The PDK used here is IHP SG13G2 with a modified .lib file: the timing, capacitance and power values were changed, while the .lef, .gds and wire RC files are unchanged. All results below are for the modified .lib, and differ from what the original PDK gives.

File: src/rtl/vend_payout.sv
// Dispense-side payout sequencer: ejects the product, then pays change as greedy
// 5-yuan coins followed by 1-yuan coins over handshaked actuator requests.
module vend_payout #(
    parameter int unsigned GAP_CYC     = 4,
    parameter int unsigned ACK_TIMEOUT = 255,
    parameter int unsigned CNT_W       = 8
) (
    input  logic       clk,
    input  logic       rst,
    input  logic [3:0] change_i,
    input  logic [2:0] sell_i,
    input  logic       hop5_empty,
    input  logic       hop1_empty,
    output logic [2:0] vend_req,
    input  logic       vend_ack,
    output logic       coin5_req,
    output logic       coin1_req,
    input  logic       coin_ack,
    output logic       busy,
    output logic       done,
    output logic       req_drop,
    output logic       fault,
    output logic [3:0] owed
);

    localparam int unsigned REM_W  = 4;
    localparam int unsigned PROD_W = 3;

    typedef enum logic [2:0] {
        S_IDLE  = 3'd0,
        S_VEND  = 3'd1,
        S_GAP   = 3'd2,
        S_SEL   = 3'd3,
        S_PAY5  = 3'd4,
        S_PAY1  = 3'd5,
        S_DONE  = 3'd6,
        S_FAULT = 3'd7
    } state_e;

    state_e              state_q, state_d;
    logic [REM_W-1:0]    rem_q, rem_d;
    logic [PROD_W-1:0]   prod_q, prod_d;
    logic [CNT_W-1:0]    cnt_q, cnt_d;
    logic [CNT_W-1:0]    cnt_inc;
    logic                new_req;

    logic [PROD_W-1:0]   vend_req_q, vend_req_d;
    logic                coin5_req_q, coin5_req_d;
    logic                coin1_req_q, coin1_req_d;
    logic                busy_q, busy_d;
    logic                done_q, done_d;
    logic                req_drop_q, req_drop_d;
    logic                fault_q, fault_d;
    logic [REM_W-1:0]    owed_q, owed_d;

    // Next-state, working registers and registered output values
    always_comb begin
        state_d = state_q;
        rem_d   = rem_q;
        prod_d  = prod_q;
        cnt_d   = cnt_q;
        cnt_inc = cnt_q + CNT_W'(1);
        new_req = (change_i != '0) || (sell_i != '0);

        case (state_q)
            S_IDLE: begin
                if (new_req) begin
                    rem_d   = change_i;
                    prod_d  = sell_i;
                    cnt_d   = '0;
                    state_d = (sell_i != '0) ? S_VEND : S_SEL;
                end
            end
            S_VEND: begin
                if (vend_ack) begin
                    cnt_d   = '0;
                    state_d = S_GAP;
                end else if (cnt_inc == CNT_W'(ACK_TIMEOUT)) begin
                    state_d = S_FAULT;
                end else begin
                    cnt_d = cnt_inc;
                end
            end
            S_GAP: begin
                if (cnt_inc == CNT_W'(GAP_CYC)) begin
                    cnt_d   = '0;
                    state_d = S_SEL;
                end else begin
                    cnt_d = cnt_inc;
                end
            end
            S_SEL: begin
                // An empty 5-yuan hopper falls through to 1-yuan coins
                cnt_d = '0;
                if (rem_q == '0) begin
                    state_d = S_DONE;
                end else if ((rem_q >= REM_W'(5)) && !hop5_empty) begin
                    state_d = S_PAY5;
                end else if (!hop1_empty) begin
                    state_d = S_PAY1;
                end else begin
                    state_d = S_FAULT;
                end
            end
            S_PAY5: begin
                if (coin_ack) begin
                    rem_d   = rem_q - REM_W'(5);
                    cnt_d   = '0;
                    state_d = S_GAP;
                end else if (cnt_inc == CNT_W'(ACK_TIMEOUT)) begin
                    state_d = S_FAULT;
                end else begin
                    cnt_d = cnt_inc;
                end
            end
            S_PAY1: begin
                if (coin_ack) begin
                    rem_d   = rem_q - REM_W'(1);
                    cnt_d   = '0;
                    state_d = S_GAP;
                end else if (cnt_inc == CNT_W'(ACK_TIMEOUT)) begin
                    state_d = S_FAULT;
                end else begin
                    cnt_d = cnt_inc;
                end
            end
            S_DONE:  state_d = S_IDLE;
            S_FAULT: state_d = S_FAULT;
            default: state_d = S_IDLE;
        endcase

        vend_req_d  = (state_d == S_VEND) ? prod_d : '0;
        coin5_req_d = (state_d == S_PAY5);
        coin1_req_d = (state_d == S_PAY1);
        busy_d      = (state_d != S_IDLE);
        done_d      = (state_d == S_DONE);
        fault_d     = (state_d == S_FAULT);
        owed_d      = (state_d == S_FAULT) ? rem_d : '0;
        req_drop_d  = (state_q != S_IDLE) && new_req;
    end

    always_ff @(posedge clk or posedge rst) begin
        if (rst) begin
            state_q     <= S_IDLE;
            rem_q       <= '0;
            prod_q      <= '0;
            cnt_q       <= '0;
            vend_req_q  <= '0;
            coin5_req_q <= 1'b0;
            coin1_req_q <= 1'b0;
            busy_q      <= 1'b0;
            done_q      <= 1'b0;
            req_drop_q  <= 1'b0;
            fault_q     <= 1'b0;
            owed_q      <= '0;
        end else begin
            state_q     <= state_d;
            rem_q       <= rem_d;
            prod_q      <= prod_d;
            cnt_q       <= cnt_d;
            vend_req_q  <= vend_req_d;
            coin5_req_q <= coin5_req_d;
            coin1_req_q <= coin1_req_d;
            busy_q      <= busy_d;
            done_q      <= done_d;
            req_drop_q  <= req_drop_d;
            fault_q     <= fault_d;
            owed_q      <= owed_d;
        end
    end

    assign vend_req  = vend_req_q;
    assign coin5_req = coin5_req_q;
    assign coin1_req = coin1_req_q;
    assign busy      = busy_q;
    assign done      = done_q;
    assign req_drop  = req_drop_q;
    assign fault     = fault_q;
    assign owed      = owed_q;

endmodule

File: config.mk
export PLATFORM = ihp-sg13g2
export DESIGN_NAME = vend_payout
export DESIGN_NICKNAME = d
export VERILOG_FILES = /design/src/rtl/vend_payout.sv
export SDC_FILE = /design/constraint.sdc
export NUM_CORES = 1
export LEC_CHECK = 0
export ABC_CLOCK_PERIOD_IN_PS = 3050
export BUFFER_PORTS_ARGS = -buffer_cell sg13g2_buf_4
export CAP_MARGIN = 0
export CELL_PAD_IN_SITES_DETAIL_PLACEMENT = 1
export CELL_PAD_IN_SITES_GLOBAL_PLACEMENT = 1
export CORE_ASPECT_RATIO = 1.25
export CORE_MARGIN = 22
export CORE_UTILIZATION = 49
export CTS_CLUSTER_DIAMETER = 30
export DETAILED_ROUTE_END_ITERATION = 8
export GPL_ROUTABILITY_DRIVEN = 0
export GPL_TIMING_DRIVEN = 0
export HOLD_SLACK_MARGIN = 0.05
export LIB_FILES = /design/modified/sg13g2_stdcell_typ_1p20V_25C.lib
export PLACE_DENSITY = 0.86
export SYNTH_ARGS = -nofsm -noshare
export SYNTH_HDL_FRONTEND = slang
export SYNTH_SLANG_ARGS = --single-unit
File: constraint.sdc
create_clock -name clk -period 3.05 [get_ports clk]
set_input_delay 0.305 -clock clk [delete_from_list [all_inputs] [get_ports clk]]
set_output_delay 0.305 -clock clk [all_outputs]
set_load 0.03 [all_outputs]
File: ihp-sg13g2_excerpts/config.mk
# Some lines of ihp-sg13g2/config.mk
# The design's config.mk overrides what is set with ?=.
export DONT_USE_CELLS += \
sg13g2_lgcp_1 \
sg13g2_sighold \
sg13g2_slgcp_1 \
sg13g2_dfrbp_2
export MIN_ROUTING_LAYER    ?= Metal2
export MAX_ROUTING_LAYER    ?= Metal5
File: ihp-sg13g2_excerpts/tech.lef
# Some lines of ihp-sg13g2/lef/sg13g2_tech.lef
LAYER Metal2
  TYPE ROUTING ;
  DIRECTION VERTICAL ;
  PITCH 0.48 ;
  WIDTH 0.20 ;
END Metal2
LAYER Metal3
  TYPE ROUTING ;
  DIRECTION HORIZONTAL ;
  PITCH 0.42 ;
  WIDTH 0.20 ;
END Metal3
LAYER Metal4
  TYPE ROUTING ;
  DIRECTION VERTICAL ;
  PITCH 0.48 ;
  WIDTH 0.20 ;
END Metal4
LAYER Metal5
  TYPE ROUTING ;
  DIRECTION HORIZONTAL ;
  PITCH 0.42 ;
  WIDTH 0.20 ;
END Metal5
# Some lines of ihp-sg13g2/lef/sg13g2_stdcell.lef
SITE CoreSite
  CLASS CORE ;
  SIZE 0.48 BY 3.78 ;
END CoreSite
File: ihp-sg13g2_excerpts/setRC.tcl
# Some lines of ihp-sg13g2/setRC.tcl
# Resistance in kohm and capacitance in pF, per um of wire. Final timing uses extracted values instead.
set_layer_rc -layer Metal2 -resistance 2.53519E-03 -capacitance 1.69121E-04
set_layer_rc -layer Metal3 -resistance 1.54329E-03 -capacitance 1.82832E-04
set_layer_rc -layer Metal4 -resistance 6.31424E-04 -capacitance 1.66454E-04
set_layer_rc -layer Metal5 -resistance 6.84051E-04 -capacitance 8.57431E-05
set_wire_rc -signal -resistance 2.07259E-03 -capacitance 1.73072E-04
set_wire_rc -clock -resistance 2.48603E-03 -capacitance 1.44812E-04
File: ihp-sg13g2_excerpts/modified/cells.lib
/* modified .lib (not the original values) */
/* An excerpt, not the whole library; the values are the modified ones that the flow read. It holds,
   for a selection of cell families, the type with the most instances after synthesis of run 1. It
   also covers part of the worst setup path after synthesis of run 1. Some of that path's arcs have
   their delay table, with only the index points near the path's slews and loads. Of an arc's
   conditions, only those that set its delay on the path are kept. The other tables are samples, cut
   to their first index points. Other cells, attributes and tables are omitted. */
/* /design/modified/sg13g2_stdcell_typ_1p20V_25C.lib (modified) */
library (sg13g2_stdcell_typ_1p20V_25C) {
  delay_model : table_lookup;
  capacitive_load_unit (1,pf);
  leakage_power_unit : "1pW";
  time_unit : "1ns";
  voltage_unit : "1V";
  nom_voltage : 1.2;
  power_lut_template (POWER_7x7ds1) {
    variable_1 : input_transition_time;
    variable_2 : total_output_net_capacitance;
  }
  lu_table_template (TIMING_DELAY_7x7ds1) {
    variable_1 : input_net_transition;
    variable_2 : total_output_net_capacitance;
  }
  power_lut_template (passive_POWER_7x1ds1) {
    variable_1 : input_transition_time;
  }
  cell (sg13g2_a21o_1) {
    area : 12.7008;
    cell_leakage_power : 148.798;
    pin (X) {
      direction : "output";
      function : "((A1*A2)+B1)";
      internal_power () {
        related_pin : "B1";
        rise_power (POWER_7x7ds1) {
          index_1 ("0.0186, 0.0966");
          index_2 ("0.001, 0.0234");
          values ( \
            "0.00632544, 0.0067466", \
            "0.0059651, 0.00632254" \
          );
        }
      }
    }
    pin (A1) {
      direction : "input";
      capacitance : 0.00252735;
    }
    pin (A2) {
      direction : "input";
      capacitance : 0.00261083;
    }
    pin (B1) {
      direction : "input";
      capacitance : 0.00244742;
    }
  }
  cell (sg13g2_a221oi_1) {
    area : 14.5152;
    pin (Y) {
      direction : "output";
      function : "!((A1*A2)+(B1*B2)+C1)";
      timing () {
        related_pin : "A2";
        timing_sense : negative_unate;
        timing_type : combinational;
        when : "(A1 * B1 * !B2 * !C1)";
        cell_rise (TIMING_DELAY_7x7ds1) {
          index_1 ("0.0186, 0.0966");
          index_2 ("0.001, 0.0234");
          values ( \
            "0.175559, 0.471053", \
            "0.220354, 0.517708" \
          );
        }
      }
    }
    pin (A1) {
      direction : "input";
      capacitance : 0.00275889;
    }
    pin (A2) {
      direction : "input";
      capacitance : 0.0027923;
    }
    pin (B1) {
      direction : "input";
      capacitance : 0.00271981;
    }
    pin (B2) {
      direction : "input";
      capacitance : 0.00280915;
    }
    pin (C1) {
      direction : "input";
      capacitance : 0.00265599;
    }
  }
  cell (sg13g2_and2_1) {
    area : 9.072;
    cell_leakage_power : 216.048;
    pin (X) {
      direction : "output";
      function : "(A*B)";
      timing () {
        related_pin : "A";
        timing_sense : positive_unate;
        timing_type : combinational;
        cell_rise (TIMING_DELAY_7x7ds1) {
          index_1 ("0.0186, 0.0966, 0.174");
          index_2 ("0.001, 0.0234, 0.039");
          values ( \
            "0.0590048, 0.120223, 0.159119", \
            "0.0876536, 0.149738, 0.188566", \
            "0.106454, 0.169274, 0.208303" \
          );
        }
      }
    }
    pin (A) {
      direction : "input";
      capacitance : 0.0022883;
    }
    pin (B) {
      direction : "input";
      capacitance : 0.00228251;
    }
  }
  cell (sg13g2_buf_1) {
    area : 7.2576;
    cell_leakage_power : 86.0473;
    pin (X) {
      direction : "output";
      function : "A";
      timing () {
        related_pin : "A";
        timing_sense : positive_unate;
        timing_type : combinational;
        cell_rise (TIMING_DELAY_7x7ds1) {
          index_1 ("0.0186, 0.0966, 0.174");
          index_2 ("0.001, 0.0234, 0.039");
          values ( \
            "0.0516889, 0.119928, 0.165247", \
            "0.0862933, 0.155197, 0.20059", \
            "0.10794, 0.17761, 0.222917" \
          );
        }
      }
    }
    pin (A) {
      direction : "input";
      capacitance : 0.00264817;
    }
  }
  cell (sg13g2_dfrbpq_1) {
    area : 48.9888;
    cell_leakage_power : 668.776;
    pin (Q) {
      direction : "output";
      function : "IQ";
      timing () {
        related_pin : "CLK";
        timing_sense : non_unate;
        timing_type : rising_edge;
        cell_rise (TIMING_DELAY_7x7ds1) {
          index_1 ("0.0186, 0.0966");
          index_2 ("0.0234, 0.039, 0.0648");
          values ( \
            "0.321256, 0.384064, 0.488276", \
            "0.376568, 0.439544, 0.543237" \
          );
        }
      }
    }
    pin (CLK) {
      direction : "input";
      capacitance : 0.00274198;
      internal_power () {
        rise_power (passive_POWER_7x1ds1) {
          index_1 ("0.0186, 0.0966");
          values ( \
            "0.0108259, 0.0104473" \
          );
        }
      }
    }
    pin (D) {
      direction : "input";
      capacitance : 0.00140542;
    }
    pin (RESET_B) {
      direction : "input";
      capacitance : 0.00503579;
    }
    ff (IQ,IQN) {
      clear : "RESET_B'";
      clocked_on : "CLK";
      next_state : "D";
    }
  }
  cell (sg13g2_inv_1) {
    area : 5.4432;
    cell_leakage_power : 88.2045;
    pin (Y) {
      direction : "output";
      function : "!(A)";
      timing () {
        related_pin : "A";
        timing_sense : negative_unate;
        timing_type : combinational;
        cell_rise (TIMING_DELAY_7x7ds1) {
          index_1 ("0.0186, 0.0966, 0.174");
          index_2 ("0.001, 0.0234, 0.039");
          values ( \
            "0.0285849, 0.118007, 0.17811", \
            "0.0553684, 0.177057, 0.239555", \
            "0.0687484, 0.223832, 0.293619" \
          );
        }
      }
    }
    pin (A) {
      direction : "input";
      capacitance : 0.00220794;
    }
  }
  cell (sg13g2_mux2_1) {
    area : 18.144;
    cell_leakage_power : 381.825;
    pin (X) {
      direction : "output";
      function : "(!S*A0)+(S*A1)";
      timing () {
        related_pin : "A0";
        timing_sense : positive_unate;
        timing_type : combinational;
        cell_rise (TIMING_DELAY_7x7ds1) {
          index_1 ("0.0186, 0.0966");
          index_2 ("0.001, 0.0234, 0.039");
          values ( \
            "0.0754296, 0.142855, 0.185236", \
            "0.109336, 0.177079, 0.219553" \
          );
        }
      }
    }
    pin (A0) {
      direction : "input";
      capacitance : 0.0030308;
    }
    pin (A1) {
      direction : "input";
      capacitance : 0.00314422;
    }
    pin (S) {
      direction : "input";
      capacitance : 0.00550484;
    }
  }
  cell (sg13g2_nand3_1) {
    area : 9.072;
    cell_leakage_power : 130.777;
    pin (Y) {
      direction : "output";
      function : "!(A*B*C)";
    }
    pin (A) {
      direction : "input";
      capacitance : 0.00345572;
    }
    pin (B) {
      direction : "input";
      capacitance : 0.00361139;
    }
    pin (C) {
      direction : "input";
      capacitance : 0.003575;
    }
  }
  cell (sg13g2_nand4_1) {
    area : 10.8864;
    pin (Y) {
      direction : "output";
      function : "!(A*B*C*D)";
      timing () {
        related_pin : "B";
        timing_sense : negative_unate;
        timing_type : combinational;
        cell_fall (TIMING_DELAY_7x7ds1) {
          index_1 ("0.0966, 0.174");
          index_2 ("0.001, 0.0234");
          values ( \
            "0.129149, 0.374029", \
            "0.153663, 0.414421" \
          );
        }
      }
    }
    pin (A) {
      direction : "input";
      capacitance : 0.00344524;
    }
    pin (B) {
      direction : "input";
      capacitance : 0.00361241;
    }
    pin (C) {
      direction : "input";
      capacitance : 0.00363488;
    }
    pin (D) {
      direction : "input";
      capacitance : 0.00359921;
    }
  }
  cell (sg13g2_nor4_1) {
    area : 10.8864;
    cell_leakage_power : 73.8237;
    pin (Y) {
      direction : "output";
      function : "!(A+B+C+D)";
      timing () {
        related_pin : "B";
        timing_sense : negative_unate;
        timing_type : combinational;
        cell_rise (TIMING_DELAY_7x7ds1) {
          index_1 ("0.0186, 0.0966, 0.174");
          index_2 ("0.001, 0.0234, 0.039");
          values ( \
            "0.152033, 0.517608, 0.768649", \
            "0.186368, 0.553627, 0.805489", \
            "0.209329, 0.582402, 0.834792" \
          );
        }
      }
      internal_power () {
        related_pin : "D";
        rise_power (POWER_7x7ds1) {
          index_1 ("0.0186, 0.0966, 0.174");
          index_2 ("0.001, 0.0234, 0.039");
          values ( \
            "0.00414225, 0.00449501, 0.00448155", \
            "0.00394799, 0.00422921, 0.00426445", \
            "0.00406393, 0.00415026, 0.00418937" \
          );
        }
      }
    }
    pin (A) {
      direction : "input";
      capacitance : 0.00328543;
    }
    pin (B) {
      direction : "input";
      capacitance : 0.0033033;
    }
    pin (C) {
      direction : "input";
      capacitance : 0.00326956;
    }
    pin (D) {
      direction : "input";
      capacitance : 0.00311585;
    }
  }
  cell (sg13g2_nor4_2) {
    area : 21.7728;
    pin (Y) {
      direction : "output";
      function : "!(A+B+C+D)";
      timing () {
        related_pin : "B";
        timing_sense : negative_unate;
        timing_type : combinational;
        cell_fall (TIMING_DELAY_7x7ds1) {
          index_1 ("0.174, 0.3294, 0.6408");
          index_2 ("0.001, 0.0468");
          values ( \
            "0.108501, 0.229719", \
            "0.143902, 0.307286", \
            "0.190842, 0.420428" \
          );
        }
      }
    }
    pin (A) {
      direction : "input";
      capacitance : 0.00633477;
    }
    pin (B) {
      direction : "input";
      capacitance : 0.00628888;
    }
    pin (C) {
      direction : "input";
      capacitance : 0.00623927;
    }
    pin (D) {
      direction : "input";
      capacitance : 0.00608737;
    }
  }
  cell (sg13g2_o21ai_1) {
    area : 9.072;
    cell_leakage_power : 174.763;
    pin (Y) {
      direction : "output";
      function : "!((A1+A2)*B1)";
      timing () {
        related_pin : "A1";
        timing_sense : negative_unate;
        timing_type : combinational;
        cell_rise (TIMING_DELAY_7x7ds1) {
          index_1 ("0.0186, 0.0966, 0.174");
          index_2 ("0.001, 0.0234");
          values ( \
            "0.0995938, 0.333204", \
            "0.142069, 0.381488", \
            "0.169687, 0.42281" \
          );
        }
      }
    }
    pin (A1) {
      direction : "input";
      capacitance : 0.00404586;
    }
    pin (A2) {
      direction : "input";
      capacitance : 0.00400872;
    }
    pin (B1) {
      direction : "input";
      capacitance : 0.00385156;
    }
  }
  cell (sg13g2_or2_1) {
    area : 9.072;
    cell_leakage_power : 136.725;
    pin (X) {
      direction : "output";
      function : "(A+B)";
    }
    pin (A) {
      direction : "input";
      capacitance : 0.00283906;
    }
    pin (B) {
      direction : "input";
      capacitance : 0.00264169;
    }
  }
  cell (sg13g2_or3_1) {
    area : 12.7008;
    pin (X) {
      direction : "output";
      function : "(A+B+C)";
      timing () {
        related_pin : "A";
        timing_sense : positive_unate;
        timing_type : combinational;
        cell_fall (TIMING_DELAY_7x7ds1) {
          index_1 ("0.174, 0.3294, 0.6408");
          index_2 ("0.001, 0.0234, 0.039");
          values ( \
            "0.209228, 0.298478, 0.343252", \
            "0.241748, 0.33477, 0.380083", \
            "0.285796, 0.386268, 0.433052" \
          );
        }
      }
    }
    pin (A) {
      direction : "input";
      capacitance : 0.00298336;
    }
    pin (B) {
      direction : "input";
      capacitance : 0.00290677;
    }
    pin (C) {
      direction : "input";
      capacitance : 0.00276354;
    }
  }
  cell (sg13g2_xnor2_1) {
    area : 14.5152;
    cell_leakage_power : 210.348;
    pin (Y) {
      direction : "output";
      function : "!(A^B)";
      timing () {
        related_pin : "A";
        timing_sense : non_unate;
        timing_type : combinational;
        cell_rise (TIMING_DELAY_7x7ds1) {
          index_1 ("0.0186, 0.0966, 0.174");
          index_2 ("0.001, 0.0234");
          values ( \
            "0.0565719, 0.193872", \
            "0.0852153, 0.227326", \
            "0.103009, 0.256222" \
          );
        }
      }
    }
    pin (A) {
      direction : "input";
      capacitance : 0.00618397;
    }
    pin (B) {
      direction : "input";
      capacitance : 0.00559714;
    }
  }
}
The following results are with the modified .lib, not the original.
; ---- Cells and area after synthesis of run 1, for the excerpt's cell types
[synth_cells_by_type]
columns = cell, count, area_um2
row1 = dfrbpq_1, 31, 1518.7
row2 = nor4_1, 14, 152.4
row3 = inv_1, 13, 70.8
row4 = a21o_1, 12, 152.4
row5 = o21ai_1, 12, 108.9
row6 = a221oi_1, 6, 87.1
row7 = nand3_1, 6, 54.4
row8 = nand4_1, 5, 54.4
row9 = and2_1, 5, 45.4
row10 = or2_1, 4, 36.3
row11 = or3_1, 3, 38.1
row12 = buf_1, 3, 21.8
row13 = nor4_2, 1, 21.8
row14 = mux2_1, 1, 18.1
row15 = xnor2_1, 1, 14.5
row16 = other types (20), 62, 629.4
row17 = total, 179, 3024.5

; ---- Slew, load and delay along the worst setup path after synthesis of run 1
; OpenSTA, ideal clock, no wires.
[synth_launch]
kind = register to register
launch_clock_arrival_ns = 0.0000
[synth_path_arcs]
columns = cell, pins, edges, in_slew_ns, fanout, load_pF, arc_delay_ns
row1 = dfrbpq_1, CLK -> Q, rise -> rise, 0.0000, 7, 0.0251, 0.3148
row2 = nand4_1, B -> Y, rise -> fall, 0.1592, 3, 0.0096, 0.2480
row3 = or3_1, A -> X, fall -> fall, 0.2034, 2, 0.0051, 0.2320
row4 = a221oi_1, A2 -> Y, fall -> rise, 0.0496, 1, 0.0063, 0.2631
row5 = nor4_2, B -> Y, rise -> fall, 0.2194, 9, 0.0352, 0.2186
row6 = nor4_1, B -> Y, fall -> rise, 0.1512, 1, 0.0014, 0.2091
[synth_path_end]
t_arrival_ns = 1.4856
t_required_ns = 2.8135
slack_ns = 1.3280

The following results are with the modified .lib, not the original.
==> results_dict.tcl, run 1 <==
set metrics [dict create \
    status "completed" \
    maxSlewHeadroom 0.789 \
    period_share 0.740 \
    die-width_um 114 \
    skew_ps 4.34 \
    layout-drive-gt1-share 0.222 \
    p_int_w 0.00106 \
    synth_largest_area_cell "dfrbpq_1" \
    cts_setup_buffers 0 \
    worstHoldPathType "input pin to register" \
    crit_required_ps 3070 \
    syn_area_per_cell_um2 16.9 \
    switching_share 0.343 \
    dp.cells 215 \
    path_cells "buf_8 -> buf_1 -> nor3_2 -> buf_2 -> buf_1 -> o21ai_1 -> and2_1 -> a221oi_1 -> nor4_1" \
    dieHeight_um 132 \
    crit_family "compound AO/OA/AOI/OAI gates" \
    diodes 0 \
    ir_drop_v 0.00432 \
    fin_tns_setup_ps 0 \
    postCtsHoldBufs 0 \
    routed_wl_um 6700 \
    drv_fanout 0 \
    io_pins 26 \
    maxCapViolations 0 \
    grt_pass1_vias 1559 \
    nFillCells 418 \
    core_um2 6090 \
    ys_seq_area_frac 0.502 \
    layout_min_cycle_time_ps 2260 \
    drcViolationCount 0 \
    ys_ff_latch 31 \
    wl_per_cell_um 29.8 \
    via_per_inst 6.84 \
    antenna_found_initial 0 \
    synth_cell_type_count 35 \
    slew_violations 0 \
    synthesis.nets 192 \
    dp_hpwl_um 5270 \
    synth_flop_cell "dfrbpq_1" \
    post_cts_resize_count 0 \
    worstMarginPinSlew_ps 529 \
    root_buffer "buf_4" \
    path_clk_slew_ps 40 \
    cp-startpoint "state_q[0]" \
    p_leak_nw 164 \
    floorplan.initialDensity 0.496 \
    grt_pass1_wl_um 10500 \
    grt_use_total 0.0660 \
    fp.dieArea_um2 15100 \
    worst_path_most_repeated_cell "buf_1" \
    synthTopCellsByArea "dfrbpq_1 50%, nor4_1 5.0%, a21o_1 5.0%" \
    ctsHtreeMaxLevel 3 \
    cellPowerDensity_nw_per_um2 445 \
    worst-path-stages 9 \
    yosysMostFrequentCell "dfrbpq_1" \
    taps 0 \
    cp_max_fo 8 \
    power.switching_w 0.000550 \
    worstPathArrival_ps 2270 \
    multiInputGateArea_um2 1330 \
    postRouteAntennaNets 0 \
    cts_buffers 9 \
    drt_iter0_drc 141 \
    clkLatencyLatePin_ps 240 \
    combPwrFrac 0.398 \
    hold_path_depth 3 \
    area_growth_pct 19.3 \
    p_clk_frac 0.125 \
    firstDrtPassIters 4 \
    cp_slowest_cell "o21ai_1" \
    critPathKind "register to register" \
    regToRegStartpoint "state_q[0]" \
    port_buffers 25 \
    setup_viol 0 \
    end_kind "register" \
    max_freq_ghz 0.443 \
    hold_viol 0 \
    seqCellArea_um2 1520 \
    holdCritStartpoint "change_i[3]" \
    finalNonFillerCells 225 \
    clockBufferDepth 2 \
    ys_top_cells_by_count "31 x dfrbpq_1, 14 x nor4_1, 13 x inv_1" \
    grt_max_degree 9 \
    rows 23 \
    fin_util 0.592 \
    cp.buffers_inverters 4 \
    cts_tree "done" \
    yosys_warnings 1 \
    rsz0062_at_grt "false" \
    synthCells 179 \
    seq_power_share 0.477 \
    vias 1539 \
    max_stage_delay_ps 360 \
    syn_area_um2 3020 \
    overflow 0 \
    final_nets 239 \
    worstSetupStartpointType "register" \
    clock-sinks 31 \
    r2r_cells 9 \
    synth_top_area_share 0.502 \
]
per-stage QoR:
step	hold slack, ps	power, W	setup slack [ps]	area, um2
final	412	0.00161	793	3610
after global routing	415	0.00169	657	3610
after CTS	404	0.00161	788	3610
after detailed placement	510	0.00140	857	3470
after global placement	490	0.00135	1060	3390
after floorplan	442	0.00118	1330	3020
tightest hold or removal path: cells and delay by family:
family	cells	cell delay (ps)
buffers and inverters	1	70
AND/OR/NAND/NOR	2	160
flip-flops by register name, indices dropped and copies added, names as in the netlist, 3 cells and up:
signal and count:
owed 4, rem_q 4, cnt_q 8, vend_req 3, prod_q 3, state_q 3
power groups by stage:
stage | logic [W] | clock network [W] | registers, W
2_1_floorplan | 0.000386 | 0 | 0.000798
3_3_place_gp | 0.000585 | 0 | 0.000767
3_5_place_dp | 0.000629 | 0 | 0.000772
4_1_cts | 0.000638 | 0.000206 | 0.000766
5_1_grt | 0.000693 | 0.000220 | 0.000774
6_report | 0.000638 | 0.000201 | 0.000767
logic make-up (layout without fill, tap and decap cells):
group / Yosys count / in the layout / share of synthesized area
compound gates: 42 / 42 / 0.154
flops: 31 / 31 / 0.502
xor+xnor: 1 / 1 / 0.00480
buf+inv: 23 / 69 / 0.0594
simple gates: 81 / 81 / 0.274
mux: 1 / 1 / 0.00600
per-layer routing:
| layer | up-vias | wire length, um | track usage |
|---|---|---|---|
| Metal5 | - | 0 | 0 |
| Metal1 | 773 | - | - |
| Metal3 | 47 | 2350 | 0.0848 |
| Metal4 | 0 | 234 | 0.00158 |
| Metal2 | 719 | 4120 | 0.190 |
final timing paths:
kind,slack (ps),end
setup / recovery,790,owed[0]
hold / removal,410,rem_q[3]
setup reg to reg,790,owed[0]
hold reg to reg,520,prod_q[0]
max in group asynchronous,1920,state_q[1]
min in group asynchronous,560,done
area by class of cell:
type | count | share of cell area
sequential | 31 | 0.421
multi-input combinational | 125 | 0.368
buffer | 7 | 0.0231
timing repair buffer | 36 | 0.123
inverter | 16 | 0.0267
clock buffer | 10 | 0.0387
placed cells by master (no fill, tap or decap), types with 2 or more instances in the layout:
cell       n
nor4_1    14
nand3b_1   2
nor2b_1    2
a221oi_1   6
nand3_1    6
a21o_1    12
inv_1     13
or3_1      3
buf_4     36
buf_1     14
nor2_1    11
nand2b_1   5
or2_1      4
nand4_1    5
nand2b_2   2
o21ai_1   12
a22oi_1    4
buf_2      2
and2_1     5
a21oi_1    8
and4_1     2
or4_1      3
inv_2      2
nor3_2     2
nand2_1    5
dfrbpq_1  31
nor3_1     6
Note: power is estimated with default switching activity, not from simulation.
==> run 2, diff against run 1 <==
Settings changed: ABC_AREA set to 1, ABC_CLOCK_PERIOD_IN_PS 3050 to 1900, CORE_UTILIZATION 49 to 40, PLACE_DENSITY 0.86 to 0.76.
Clock period 3.05 ns to 1.9 ns, I/O delays scaled along.
The following results are with the modified .lib, not the original.
==> run 2 against run 1 <==
Net effect: via count is 12% lower; register-to-register slack lost 660 ps; core utilization fell by 8.5 points; worst hold slack worse by 190 ps; largest cell class unchanged; fmax grew 28%; sequential cell count stayed put; non-clock buffer count rose by 4; count of clock-buffer cells in the layout stayed put; critical path depth is 2 higher; setup slack got worse by 660 ps; synthesized cell count grew 6.1%; largest power group unchanged.
==> results_dict.tcl, run 2 <==
set metrics [dict create \
    status "completed" \
    synth-simple-area-share 0.328 \
    maxCapViolations 0 \
    hold_path_depth 2 \
    synth_xor_area_frac 0.0243 \
    port_buffers 25 \
    syn_area_per_cell_um2 15.7 \
    postRouteAntennaNets 0 \
    synth_compound_area_frac 0.0797 \
    dp_hpwl_um 4490 \
    final_nets 261 \
    firstDrtPassIters 4 \
    postCtsHoldBufs 0 \
    ys_ff_latch 31 \
    synth_flop_cell "dfrbpq_1" \
    dieHeight_um 141 \
    nFillCells 507 \
    floorplan.initialDensity 0.411 \
    synth_top_area_share 0.509 \
    overflow 0 \
    antenna_found_initial 0 \
    r2r_cells 11 \
    synthesis.nets 203 \
    diodes 0 \
    worstHoldPathType "input pin to register" \
    largest_register_ffs 8 \
    cellPowerDensity_nw_per_um2 683 \
    via_per_inst 5.50 \
    cts_buffers 9 \
    cts_tree "done" \
    grt_use_total 0.0498 \
    io_pins 26 \
    clockBufferDepth 2 \
    die-width_um 121 \
    finalPower_w 0.00251 \
    worstMarginPinSlew_ps 342 \
    layout_min_cycle_time_ps 1760 \
    fin_util 0.508 \
    worstPathArrival_ps 1840 \
    synthTopCellsByArea "dfrbpq_1 51%, nand2_1 7.5%, nor2_2 3.6%" \
    root_buffer "buf_4" \
    syn_area_um2 2980 \
    routed_wl_um 5860 \
    core_um2 7260 \
    layout-drive-gt1-share 0.332 \
    synth_cell_type_count 27 \
    grt_pass1_wl_um 8990 \
    layout_common_cells "34 x buf_4, 29 x nand2_1, 25 x dfrbpq_1, 20 x buf_1, 18 x inv_1" \
    grt_pass1_vias 1413 \
    slew_violations 0 \
    synthCells 190 \
    seqCellArea_um2 1530 \
    crit_required_ps 1970 \
    ctsHtreeMaxLevel 3 \
    final_common_cell "buf_4" \
    drt_iter0_drc 48 \
    muxShareOfSynthArea 0 \
    clock-sinks 31 \
    drcViolationCount 0 \
    p_leak_nw 244 \
    fp.dieArea_um2 17000 \
    end_kind "register" \
    critPathKind "register to register" \
    multiInputGateArea_um2 1310 \
    drv_fanout 0 \
    area_growth_pct 23.5 \
    synth_largest_area_cell "dfrbpq_1" \
    ys_seq_area_frac 0.509 \
    cp_max_fo 5 \
    largest-register "cnt_q" \
    rows 25 \
    period_share 0.928 \
    worstSetupStartpointType "register" \
    setup_viol 0 \
    max_freq_ghz 0.567 \
    maxSlewHeadroom 0.864 \
    grt_max_degree 9 \
    yosys_warnings 1 \
    hold_viol 0 \
    vias 1359 \
    clkLatencyLatePin_ps 240 \
    path_clk_slew_ps 40 \
    wl_per_cell_um 23.7 \
    skew_ps 6.36 \
    ir_drop_v 0.00636 \
    ys_top_cells_by_count "31 x dfrbpq_1, 31 x nand2_1, 19 x inv_1" \
    synth_comb_area_leader "simple AND/OR/NAND/NOR gates" \
    taps 0 \
]
-- run 2: worst max-delay path: stages, from the launching register on --
cell,delay [ps]
dfrbpq_2,290
nor2_2,110
nand2b_2,170
nand2_2,80
nand2b_1,80
nand2b_1,120
nor2b_1,140
nor2_2,120
nand2_2,90
nand2_2,100
nor2_2,180
and2_1,110
-- run 2: what timing repair did --
item / in CTS / in global routing
setup buffers: 2 / 15
setup endpoints to repair: 2 / 12
resized for setup: 1 / 11
pin swaps: 0 / 6
-- run 2: cell type report --
type                       count  share of cell area
clock buffer                  10              0.0379
inverter                      25              0.0483
multi-input combinational    134               0.356
sequential                    31               0.415
timing repair buffer          47               0.143
-- run 2: power breakdown --
| part | internal (W) | switching [W] |
|---|---|---|
| logic | 0.000354 | 0.000565 |
| clock network | 0.000166 | 0.000160 |
| registers | 0.00117 | 0.0000993 |
| total | 0.00169 | 0.000825 |
-- run 2: final timing paths --
kind	start	endpoint	slack (ps)
max in group asynchronous	rst	cnt_q[3]	1080
min	change_i[1]	rem_q[1]	220
min in group asynchronous	rst	state_q[1]	490
max reg2reg	rem_q[1]	owed[3]	140
max	rem_q[1]	owed[3]	140
min reg2reg	cnt_q[4]	cnt_q[4]	460
-- run 2: cells by family (layout without fill, tap and decap cells) --
| family | Yosys count | count (layout) |
|---|---|---|
| AND/OR/NAND/NOR | 105 | 105 |
| XOR/XNOR | 5 | 5 |
| AO/OA/AOI/OAI | 24 | 24 |
| flip-flops | 31 | 31 |
| buffers and inverters | 25 | 82 |
-- run 2: metrics by stage --
stage | TNS [ps] | hold slack (ps) | area [um2] | std cells | worst slack (ps)
global placement | -46.2 | 434 | 3350 | 215 | -46.2
finish | 0 | 220 | 3680 | 247 | 137
CTS | 0 | 210 | 3540 | 232 | 4.71
global route | -31.4 | 224 | 3680 | 247 | -12.1
detailed placement | -42.1 | 445 | 3380 | 220 | -42.1
floorplan | 0 | 388 | 2980 | 190 | 304
-- run 2: metal layers --
metal / wire length, um / GRT usage / vias up
Metal2: 3410 / 0.134 / 595
Metal3: 2360 / 0.0726 / 16
Metal5: 0 / 0 / -
Metal4: 93 / 0 / 0
Metal1: - / - / 748
